--- src/rtl/cclut_rom_scan_ctrl.sv ---
// cclut_rom_scan_ctrl
//   Shares the two address ports of the CCLUT pattern ROMs between the
//   pattern finder (always wins) and a slow-control scan requester that reads
//   back one selected ROM two words at a time with a running checksum.
//
// Ports
//   clock, reset           system clock, asynchronous active-high reset
//   pf_busy, pf_adr0/1     pattern-finder address request (priority)
//   rom_adr0/1             address to every ROM port 0/1 (combinational mux)
//   rom_sel                pid of the ROM whose data appears on rom_rd0/1
//   rom_rd0/1              read data of ROM rom_sel
//   scan_start/pid/first/last  scan request (sampled in IDLE only)
//   scan_busy              scan in progress
//   scan_valid/ack/data/data_adr  word-pair handshake {word adr+1, word adr}
//   scan_csum              running 16-bit checksum of returned words
//   scan_done, scan_err    one-cycle completion / rejected-request pulses
module cclut_rom_scan_ctrl #(
  parameter int ADRB  = 12,
  parameter int DATB  = 9,
  parameter int NPID  = 5,
  parameter int RDLAT = 1
) (
  input  logic              clock,
  input  logic              reset,
  input  logic              pf_busy,
  input  logic [ADRB-1:0]   pf_adr0,
  input  logic [ADRB-1:0]   pf_adr1,
  output logic [ADRB-1:0]   rom_adr0,
  output logic [ADRB-1:0]   rom_adr1,
  output logic [2:0]        rom_sel,
  input  logic [DATB-1:0]   rom_rd0,
  input  logic [DATB-1:0]   rom_rd1,
  input  logic              scan_start,
  input  logic [2:0]        scan_pid,
  input  logic [ADRB-1:0]   scan_first,
  input  logic [ADRB-1:0]   scan_last,
  output logic              scan_busy,
  output logic              scan_valid,
  input  logic              scan_ack,
  output logic [2*DATB-1:0] scan_data,
  output logic [ADRB-1:0]   scan_data_adr,
  output logic [15:0]       scan_csum,
  output logic              scan_done,
  output logic              scan_err
);

  typedef enum logic [2:0] {IDLE, ISSUE, WAIT, HOLD, DONE} state_t;

  localparam int CW = (RDLAT > 1) ? $clog2(RDLAT) : 1;
  localparam logic [CW-1:0] WAIT_LAST = CW'(RDLAT - 1);
  localparam bit SINGLE = (RDLAT == 1);

  state_t          state;
  logic [ADRB-1:0] scan_adr;
  logic [ADRB-1:0] last_adr;
  logic [CW-1:0]   wait_cnt;

  logic            read_done;
  logic [DATB-1:0] pair_hi;
  logic [15:0]     csum_next;
  logic [ADRB:0]   adr_plus2;
  logic            req_ok;

  // Pattern finder passes straight through; scan activity never touches it.
  assign rom_adr0 = pf_busy ? pf_adr0 : scan_adr;
  assign rom_adr1 = pf_busy ? pf_adr1 : scan_adr + ADRB'(1);

  assign req_ok = ({1'b0, scan_pid} < 4'(NPID)) && (scan_first <= scan_last);

  // A read completes at the end of the last window cycle, provided the
  // pattern finder stayed off the ports for the whole window.
  assign read_done = !pf_busy &&
                     ((state == ISSUE && SINGLE) ||
                      (state == WAIT && wait_cnt == WAIT_LAST));

  // Odd-length tail: the word past scan_last is neither returned nor summed.
  assign pair_hi   = (scan_adr == last_adr) ? '0 : rom_rd1;
  assign csum_next = scan_csum + 16'(rom_rd0) + 16'(pair_hi);

  // One extra bit so last_adr = all-ones terminates instead of wrapping.
  assign adr_plus2 = {1'b0, scan_adr} + (ADRB+1)'(2);

  always_ff @(posedge clock or posedge reset) begin
    if (reset) begin
      state         <= IDLE;
      scan_adr      <= '0;
      last_adr      <= '0;
      wait_cnt      <= '0;
      rom_sel       <= '0;
      scan_data     <= '0;
      scan_data_adr <= '0;
      scan_csum     <= '0;
      scan_busy     <= 1'b0;
      scan_valid    <= 1'b0;
      scan_done     <= 1'b0;
      scan_err      <= 1'b0;
    end else begin
      scan_done <= 1'b0;
      scan_err  <= 1'b0;
      case (state)
        IDLE: begin
          if (scan_start) begin
            if (req_ok) begin
              rom_sel   <= scan_pid;
              scan_adr  <= scan_first;
              last_adr  <= scan_last;
              scan_csum <= '0;
              scan_busy <= 1'b1;
              state     <= ISSUE;
            end else begin
              scan_err <= 1'b1;
            end
          end
        end
        ISSUE, WAIT: begin
          if (read_done) begin
            scan_data     <= {pair_hi, rom_rd0};
            scan_data_adr <= scan_adr;
            scan_csum     <= csum_next;
            scan_valid    <= 1'b1;
            state         <= HOLD;
          end else if (state == ISSUE) begin
            if (!pf_busy) begin
              wait_cnt <= CW'(1);
              state    <= WAIT;
            end
          end else if (pf_busy) begin
            // Window broken: discard and reissue the same address.
            state <= ISSUE;
          end else begin
            wait_cnt <= wait_cnt + CW'(1);
          end
        end
        HOLD: begin
          if (scan_ack) begin
            scan_valid <= 1'b0;
            if (adr_plus2 > {1'b0, last_adr}) begin
              scan_done <= 1'b1;
              state     <= DONE;
            end else begin
              scan_adr <= adr_plus2[ADRB-1:0];
              state    <= ISSUE;
            end
          end
        end
        DONE: begin
          scan_busy <= 1'b0;
          state     <= IDLE;
        end
        default: state <= IDLE;
      endcase
    end
  end

endmodule

--- config.mk ---
export PLATFORM = ihp-sg13g2
export DESIGN_NAME = cclut_rom_scan_ctrl
export DESIGN_NICKNAME = d
export VERILOG_FILES = /design/src/rtl/cclut_rom_scan_ctrl.sv
export SDC_FILE = /design/constraint.sdc
export NUM_CORES = 1
export LEC_CHECK = 0
export ABC_CLOCK_PERIOD_IN_PS = 3400
export BUFFER_PORTS_ARGS = -buffer_cell sg13g2_buf_1
export CORE_UTILIZATION = 36
export DETAILED_ROUTE_END_ITERATION = 12
export GPL_TIMING_DRIVEN = 0
export PLACE_DENSITY_LB_ADDON = 0.05
export SETUP_SLACK_MARGIN = 0.3
export SLEW_MARGIN = 20
export SYNTH_ARGS = -nofsm -noshare
export SYNTH_HDL_FRONTEND = slang
export SYNTH_SLANG_ARGS = --single-unit
--- constraint.sdc ---
create_clock -name clock -period 3.4 [get_ports clock]
set_input_delay 0.34 -clock clock [delete_from_list [all_inputs] [get_ports clock]]
set_output_delay 0.34 -clock clock [all_outputs]
set_load 0.005 [all_outputs]
==> reports/metrics.csv, run 1 <==
metric,value,unit
worst r2r src,scan_adr[4],
fin nets,1059,
clock tree buffer depth,2,
flop2flop setup slack,490,ps
pins over their fanout limit,1,
Cell Int Power,0.00363,W
CTS Sinks,81,
clock root buffer,buf_8,
total chip power,0.00540,W
synthesized area per cell,14.3,um2
CTS tree,done,
"count leader, synth",o21ai_1,
FMAX,344,MHz
Iter 0 DRT Violations,346,
initial antenna violation count,0,
final wirelength,29700,um
Setup crit end kind,flop,
max-slew violation count,0,
vias in the first global route,6143,
clk slew on worst S/H paths,30,ps
"Core Util, Final",44.9,%
number of nets with antenna violations after routing,0,
Setup WS pre-CTS,-13.6,ps
core area,29500,um2
status,finished with violations,
Main synth FF type,dfrbpq_1,
post-synth top area share,36.6,%
share of layout cells above drive strength 1,6.91,%
most frequent CP cell,buf_2,
WP data required,3570,ps
clk_skew,11.9,ps
DRC errors left,0,
largest area contributor in the synthesized netlist,dfrbpq_1,
multi-input logic area,5870,um2
post-DP HPWL,24300,um
R2R Path End,scan_csum[13],
first-pass GRT wire length,44400,um
global-route Metal2 utilization,24.0,%
diode count,0,
initial core utilization,36.8,%
post-synthesis instance total,758,
Fillers,1852,
CP Launch Type,flop,
unrepaired setup endpoints after global routing,no,
hold path start,scan_start,
Gate power share,42.2,%
Post-Synthesis Cell Area,10900,um2
#FFs+latches synth,81,
period utilization,85.6,%
grt Metal4 use,0.0715,%
Metal3 Use GR,13.6,%
Max Cap Violations,0,
num ports,151,
finished layout cell area,13200,um2
CP max-delay cell,dfrbpq_1,
IO Port Bufs,139,
Synth area leaders,"dfrbpq_1 37%, o21ai_1 9.9%, xnor2_1 6.0%, nand2_1 5.8%, mux2_1 5.3%",
reg2reg path depth,22,
Synth-to-Final Area Change,21.9,%
DIE HEIGHT,209,um
sequential-to-total area share from yosys stat,36.6,%
largest net degree at the start of global routing,17,
Final Hold Vio Count,0,
setup slack after layout,490,ps
drt pass-1 iters,4,
Clk pwr share,19.7,%
Num CTS Buffers,17,
Post-synth top cells,"119 x o21ai_1, 87 x nand2_1, 81 x dfrbpq_1",
crit-path max cell delay,190,ps
Via density,6.11,
CTS H-tree lvls,4,
crit path DAT,3080,ps
Tightest Pin Transition,391,ps
Placement Cell Area,12300,um2
NetSw,0.00176,W
Clock Latency Late Sink,310,ps
Hold Path Depth,2,
GRT Resource Usage Total,9.15,%
post-synth cell types,33,
via count,6099,
Relative slew margins,84.4,%
Max VDD drop,18.1,mV
register area,3970,um2
GRT busiest layer,Metal2,
Critical Path Fanout Max,8,
Hold EP,scan_err,
CP Cell Sequence,"buf_8, buf_2, xnor2_1, nand4_1, buf_4, or3_1, buf_8, buf_2, buf_8, buf_2, a221oi_1, xnor2_1, nor2_1, a221oi_1, buf_4, o21ai_1, nand4_1, buf_2, a21oi_2, buf_1, nand3_1, a21oi_1",
CTS Hold Bufs,0,
wire length per cell,29.8,um
Final setup viols,0,
failing checks,max-fanout violations,
die area,43500,um2
syn nets,832,
Die Wd,209,um
standard-cell rows,45,
Reg power frac,38.1,%
tap cells,0,
Setup Crit Path Kind,reg2reg,
Leak,1080,nW
Fin Setup TNS,0,ps
yosys warns,1,
net switching fraction of the power,32.7,%
worst hold-check path type,in2reg,
GPL Wtd Cong,0.521,
Pwr per Cell Area,408,nW/um2
GRT overflow,0,
time the worst path needs with I/O delays and setup,2910,ps
## critical path, delay by kind of cell (launching register included)
family,cells,cell delay [ps]
xor gates and xnor gates,2,240
and+or+nand+nor,5,620
AOI/OAI and AO/OA,5,630
DFF,1,190
buffers and inverters,10,1100
## worst max-delay path by stage
stage | start | to | slack [ps]
after global routing | scan_adr[4] | scan_csum[13] | 260
after global placement | scan_adr[3] | scan_adr[8] | 540
after detailed placement | scan_adr[4] | scan_csum[15] | -10
final | scan_adr[4] | scan_csum[13] | 490
after CTS | scan_adr[4] | scan_csum[15] | 270
after floorplan | scan_adr[0] | scan_csum[15] | 1060
## logic make-up after synthesis
family                 synth area share (%)
XOR/XNOR                               9.09
flip-flops                             36.6
multiplexers                           5.72
buffers and inverters                  9.35
AO/OA/AOI/OAI                          19.7
AND/OR/NAND/NOR                        19.5
## flip-flops by register name, indices dropped and copies added, names as in the netlist
name	count
last_adr	12
rom_sel	3
scan_adr	12
scan_busy	1
scan_csum	16
scan_data	18
scan_data_adr	12
scan_done	1
scan_err	1
scan_valid	1
state	3
wait_cnt	1
## layout make-up
cell class,instances,share of cell area [%]
timing repair buffer,208,11.6
buffer,71,6.01
clock buffer,17,5.66
clock inverter,15,0.617
multi-input combinational,564,44.4
inverter,42,1.73
sequential,81,30.0
## cell usage in the layout (no fill, tap or decap), drive strengths merged
cell	count
a221oi	14
nor2b	16
a21oi	49
inv	57
and3	4
nand2	87
or3	3
xor2	23
xnor2	45
nor2	39
nand3b	7
nor3	15
a21o	16
mux2	34
nand3	20
nand4	13
dfrbpq	81
nor4	5
or2	8
o21ai	119
and2	16
buf	296
nand2b	9
a22oi	18
and4	4
## what timing repair did
item	4_1_cts	5_1_grt
cloned	0	0
gates resized for setup	5	11
setup buffers	3	12
endpoints found under the setup margin	17	17
pin swaps	3	12
## through the flow
step	hold slack [ps]	instances
floorplan	267	758
global placement	270	897
detailed placement	276	951
CTS	179	986
global route	168	998
finish	201	998
## power by group through the flow
stage               Sequential, W  Clock [W]  Combinational [W]
finish                    0.00206    0.00106            0.00228
global route              0.00210    0.00112            0.00253
CTS                       0.00206    0.00108            0.00225
detailed placement        0.00207          0            0.00223
global placement          0.00208          0            0.00214
floorplan                 0.00204          0            0.00152
## per-layer routing
layer	vias to the layer above	routed length, um
Metal1	3124	-
Metal2	2810	16500
Metal3	163	12300
Metal4	2	866
Metal5	-	17
(Power assumes the default switching activity.)
==> run 2: changes to the inputs <==
==> constraint.sdc (replaced) <==
create_clock -name clock -period 3.4 [get_ports clock]
set_input_delay 0 -clock clock [delete_from_list [all_inputs] [get_ports clock]]
set_output_delay 0 -clock clock [all_outputs]
set_load 0.005 [all_outputs]
==> run 2 against run 1 <==
Effect of this change: the run still ends with max-fanout violations unresolved; power is 0.52% higher; worst setup slack hardly changed; sequential cell count stayed put; clock skew hardly changed; register-to-register slack hardly changed; hold slack worse by 180 ps; via count is 2.1% higher; sequential power hardly changed; wire length is 1.2% higher; critical path type unchanged; critical endpoint unchanged; highest routed layer unchanged.
==> reports/metrics.csv, run 2 (synthesized netlist as in run 1, its figures left out) <==
metric,value,unit
vias in the first global route,6276,
Num CTS Buffers,17,
largest net degree at the start of global routing,17,
"Core Util, Final",47.0,%
Setup crit end kind,flop,
Critical Path Fanout Max,8,
finished layout cell area,13900,um2
Setup WS pre-CTS,-13.6,ps
period utilization,85.6,%
CTS H-tree lvls,4,
Clk pwr share,19.6,%
drt pass-1 iters,5,
WP data required,3570,ps
crit-path max cell delay,200,ps
CP Launch Type,flop,
tap cells,0,
Synth-to-Final Area Change,27.6,%
wire length per cell,29.0,um
max-slew violation count,0,
Pwr per Cell Area,392,nW/um2
register area,3970,um2
unrepaired setup endpoints after global routing,no,
Top Registers,"scan_data (18), scan_csum (16)",
post-DP HPWL,24300,um
time the worst path needs with I/O delays and setup,2910,ps
FMAX,344,MHz
pins over their fanout limit,1,
Via density,6.01,
via count,6225,
Relative slew margins,85.5,%
Cell Int Power,0.00366,W
GRT overflow,0,
first-pass GRT wire length,45100,um
Reg power frac,37.9,%
Max Cap Violations,0,
clk_skew,11.7,ps
standard-cell rows,45,
number of nets with antenna violations after routing,0,
CP Cell Sequence,"buf_8, buf_1, xnor2_1, nand4_1, or3_1, buf_8, buf_2, buf_8, buf_2, a221oi_1, xnor2_1, nor2_1, a221oi_1, buf_4, o21ai_1, nand4_1, buf_2, a21oi_2, buf_1, nand3_1, a21oi_1",
Buf/Inv on CP,9,
CTS Sinks,81,
core area,29500,um2
final wirelength,30100,um
Gate power share,42.5,%
Final Hold Vio Count,0,
NetSw,0.00177,W
multi-input logic area,5870,um2
clock root buffer,buf_8,
Tightest Pin Transition,363,ps
Iter 0 DRT Violations,341,
Setup Crit Path Kind,reg2reg,
CP max-delay cell,or3_1,
setup slack after layout,490,ps
Placement Cell Area,12300,um2
Die Wd,209,um
worst hold-check path type,in2reg,
GPL Wtd Cong,0.521,
Crit path max-delay family,buffers and inverters,
Fillers,1807,
failing checks,max-fanout violations,
CTS tree,done,
"most common cell after layout, fill and taps aside",buf_1,
DIE HEIGHT,209,um
Final setup viols,0,
"commonest non-fill, non-tap cells in the layout","237 x buf_1, 119 x o21ai_1, 87 x nand2_1",
diode count,0,
clock tree buffer depth,2,
Clock Latency Late Sink,310,ps
GRT Resource Usage Total,9.26,%
crit path DAT,3080,ps
clk slew on worst S/H paths,30,ps
Fin Setup TNS,0,ps
status,finished with violations,
initial antenna violation count,0,
IO Port Bufs,139,
net switching fraction of the power,32.6,%
initial core utilization,36.8,%
total chip power,0.00543,W
Max VDD drop,18.1,mV
num ports,151,
Top reg by flops,scan_data,
DRC errors left,0,
max reg flops,18,
Leak,1060,nW
die area,43500,um2
fin nets,1097,
share of layout cells above drive strength 1,6.66,%
==> run 2: cell count changes in the layout (fill, tap and decap cells not counted) <==
cell / previous run / this run
dlygate4sd3_1: 0 / 38
==> run 2: power by group through the flow <==
stage / combinational, W / sequential [W] / clock [W]
after detailed placement: 0.00223 / 0.00207 / 0
after floorplan: 0.00152 / 0.00204 / 0
final: 0.00230 / 0.00206 / 0.00106
after global placement: 0.00214 / 0.00208 / 0
after global routing: 0.00255 / 0.00210 / 0.00112
after CTS: 0.00228 / 0.00206 / 0.00108
==> run 2: area by class of cell <==
class,instances,share of cell area (%)
clock buffers,17,5.41
inverters,42,1.65
flip-flops and latches,81,28.6
repair buffers,246,15.6
clock inverters,15,0.589
multi-input cells,564,42.4
plain buffers,71,5.74
==> run 2: worst reg2reg max path, stage by stage (launching register included) <==
cell and delay (ps):
dfrbpq_1 190, buf_8 70, buf_1 190, xnor2_1 150, nand4_1 190, or3_1 200
buf_8 80, buf_2 130, buf_8 100, buf_2 120, a221oi_1 170, xnor2_1 110
nor2_1 80, a221oi_1 90, buf_4 120, o21ai_1 150, nand4_1 120, buf_2 120
a21oi_2 120, buf_1 100, nand3_1 90, a21oi_1 100
==> run 2: stage by stage <==
step | hold WS (ps) | cells
6_report | 19.1 | 1036
4_1_cts | 6.01 | 1024
3_3_place_gp | 174 | 897
3_5_place_dp | 174 | 951
2_1_floorplan | 75.3 | 758
5_1_grt | 13.4 | 1036
==> run 2: worst paths after layout <==
path | from | to | slack (ps) | cells past startpoint
max in group asynchronous | reset | scan_data_adr[5] | 2700 | 5
min in group asynchronous | reset | scan_data_adr[4] | 130 | 3
worst min register to register | scan_data[12] | scan_data[12] | 280 | 2
worst max-delay path | scan_adr[5] | scan_csum[13] | 490 | 21
worst max register to register | scan_adr[5] | scan_csum[13] | 490 | 21
worst min-delay path | scan_first[8] | scan_adr[8] | 20 | 4
==> run 2: metal layers <==
metal / routed length (um) / vias up / global-route usage [%]
Metal1: - / 3196 / -
Metal2: 16800 / 2869 / 24.5
Metal3: 12300 / 158 / 13.6
Metal4: 943 / 2 / 0.0715
Metal5: 17 / - / 0
==> run 2: what timing repair did <==
action,CTS,global route
gates resized for setup,5,11
pin swaps,3,12
endpoints found under the hold margin,40,0
setup buffers,3,12
endpoints found under the setup margin,17,16
hold buffers,38,0
==> run 3: changes to the inputs <==
HOLD_SLACK_MARGIN = 0.03   (was unset)
==> run 3 against run 2 <==
Effect of this change: the run still ends with max-fanout violations unresolved; wire length rose by 0.34%; critical path depth up 1; sequential share of layout area shrank 0.17 points; sequential cell count stayed put; via count grew 0.45%; combinational power about the same; hold slack gained 75 ps; clock power about the same; global-route usage is essentially flat; first-iteration DRC count shrank 7.0%.
==> reports/metrics.csv, run 3 (synthesized netlist as in run 1, its figures left out) <==
metric,value,unit
Clock Latency Late Sink,310,ps
Relative slew margins,84.3,%
Num CTS Buffers,17,
crit-path max cell delay,180,ps
Crit path max-delay family,buffers and inverters,
core area,29500,um2
post-DP HPWL,24300,um
Synth-to-Final Area Change,28.4,%
period utilization,85.5,%
DIE HEIGHT,209,um
Tightest Pin Transition,394,ps
CP Cell Sequence,"buf_8, buf_2, xnor2_1, nand4_1, buf_4, or3_1, buf_8, buf_2, buf_8, buf_2, a221oi_1, xnor2_1, nor2_1, a221oi_1, buf_4, o21ai_1, nand4_1, buf_2, a21oi_2, buf_1, nand3_1, a21oi_1",
worst hold-check path type,in2reg,
num ports,151,
Placed Cells,951,
crit path from,scan_adr[4],
tap cells,0,
Metal3 wire len,12300,um
WL Metal2,17000,um
Setup Crit Path Kind,reg2reg,
CP max-delay cell,dfrbpq_1,
most frequent CP cell,buf_2,
initial core utilization,36.8,%
GRT Resource Usage Total,9.28,%
pins over their fanout limit,1,
Buf/Inv on CP,10,
"commonest non-fill, non-tap cells in the layout","237 x buf_1, 119 x o21ai_1, 87 x nand2_1",
diode count,0,
Max VDD drop,18.1,mV
via count,6253,
"Core Util, Final",47.3,%
initial antenna violation count,0,
final wirelength,30200,um
IO Port Bufs,139,
worst r2r src,scan_adr[4],
Leak,1050,nW
wire length per cell,29.0,um
CTS H-tree lvls,4,
Max Cap Violations,0,
crit path DAT,3070,ps
number of nets with antenna violations after routing,0,
clock tree buffer depth,2,
die area,43500,um2
Via density,6.01,
post-route insts no fill,1041,
failing checks,max-fanout violations,
first-pass GRT wire length,45200,um
Pwr per Cell Area,390,nW/um2
CP Launch Type,flop,
GPL Wtd Cong,0.521,
max-slew violation count,0,
Top reg by flops,scan_data,
Metal4 WL post-DR,854,um
Critical Path Fanout Max,8,
drt pass-1 iters,4,
Top Registers,"scan_data (18), scan_csum (16)",
time the worst path needs with I/O delays and setup,2910,ps
clock root buffer,buf_8,
fin nets,1102,
vias in the first global route,6306,
standard-cell rows,45,
CTS Sinks,81,
flop2flop setup slack,490,ps
Final setup viols,0,
clk slew on worst S/H paths,30,ps
DRC errors left,0,
Setup crit end kind,flop,
clk_skew,12.4,ps
max reg flops,18,
Iter 0 DRT Violations,317,
"most common cell after layout, fill and taps aside",buf_1,
largest net degree at the start of global routing,17,
Die Wd,209,um
CTS tree,done,
GRT overflow,0,
FMAX,344,MHz
status,finished with violations,
share of layout cells above drive strength 1,6.63,%
unrepaired setup endpoints after global routing,no,
WP data required,3570,ps
Final Hold Vio Count,0,
hold path start,scan_ack,
==> run 3: area by class of cell <==
cell class | count | area, um2
Clock inverter | 15 | 81.6
Buffer | 71 | 795
Fill cell | 1802 | 15500
Clock buffer | 17 | 749
Inverter | 42 | 229
Multi-Input combinational cell | 564 | 5870
Timing Repair Buffer | 251 | 2240
Sequential cell | 81 | 3970
==> run 3: path summary, 6_finish.rpt <==
kind	endpoint	cells after the start
setup / recovery	scan_csum[13]	22
hold / removal	scan_adr[1]	3
setup reg to reg	scan_csum[13]	22
hold reg to reg	scan_data[4]	2
max in group asynchronous	scan_data_adr[5]	5
min in group asynchronous	scan_data_adr[4]	3
==> run 3: per-layer routing <==
metal,share of wire (%),vias to the layer above,GRT usage [%]
Metal4,2.8,2,0.0715
Metal2,56,2884,24.6
Metal1,-,3205,-
Metal3,41,162,13.6
Metal5,0.056,-,0
==> run 3: per-stage QoR <==
step | setup slack, ps | area [um2] | total power [W] | hold slack, ps | TNS [ps]
2_1_floorplan | 1060 | 10900 | 0.00356 | 75.3 | 0
3_3_place_gp | 540 | 11900 | 0.00422 | 174 | 0
3_5_place_dp | -13.6 | 12300 | 0.00431 | 174 | -13.6
4_1_cts | 273 | 13800 | 0.00543 | 85.0 | 0
5_1_grt | 256 | 13900 | 0.00578 | 101 | 0
6_report | 492 | 13900 | 0.00543 | 93.9 | 0
==> run 3: worst register-to-register path, stage by stage (launching register included) <==
cell      delay [ps]
dfrbpq_1         180
buf_8             70
buf_2            130
xnor2_1          130
nand4_1          170
buf_4            130
or3_1            160
buf_8             80
buf_2            130
buf_8            100
buf_2            120
a221oi_1         170
xnor2_1          110
nor2_1            80
a221oi_1          90
buf_4            120
o21ai_1          150
nand4_1          120
buf_2            120
a21oi_2          120
buf_1            100
nand3_1           90
a21oi_1          110
==> run 3: power breakdown <==
group	internal [W]	switching, W
clock network	0.000718	0.000345
registers	0.00189	0.000173
logic	0.00106	0.00125
total	0.00366	0.00177
==> run 3: timing repair <==
| action | 4_1_cts | 5_1_grt |
|---|---|---|
| setup buffers | 3 | 12 |
| gates resized for setup | 5 | 11 |
| pin swaps | 3 | 12 |
| endpoints found under the setup margin | 17 | 16 |
| hold endpoints to repair | 45 | 0 |
| gates cloned | 0 | 0 |
| hold buffers | 43 | 0 |
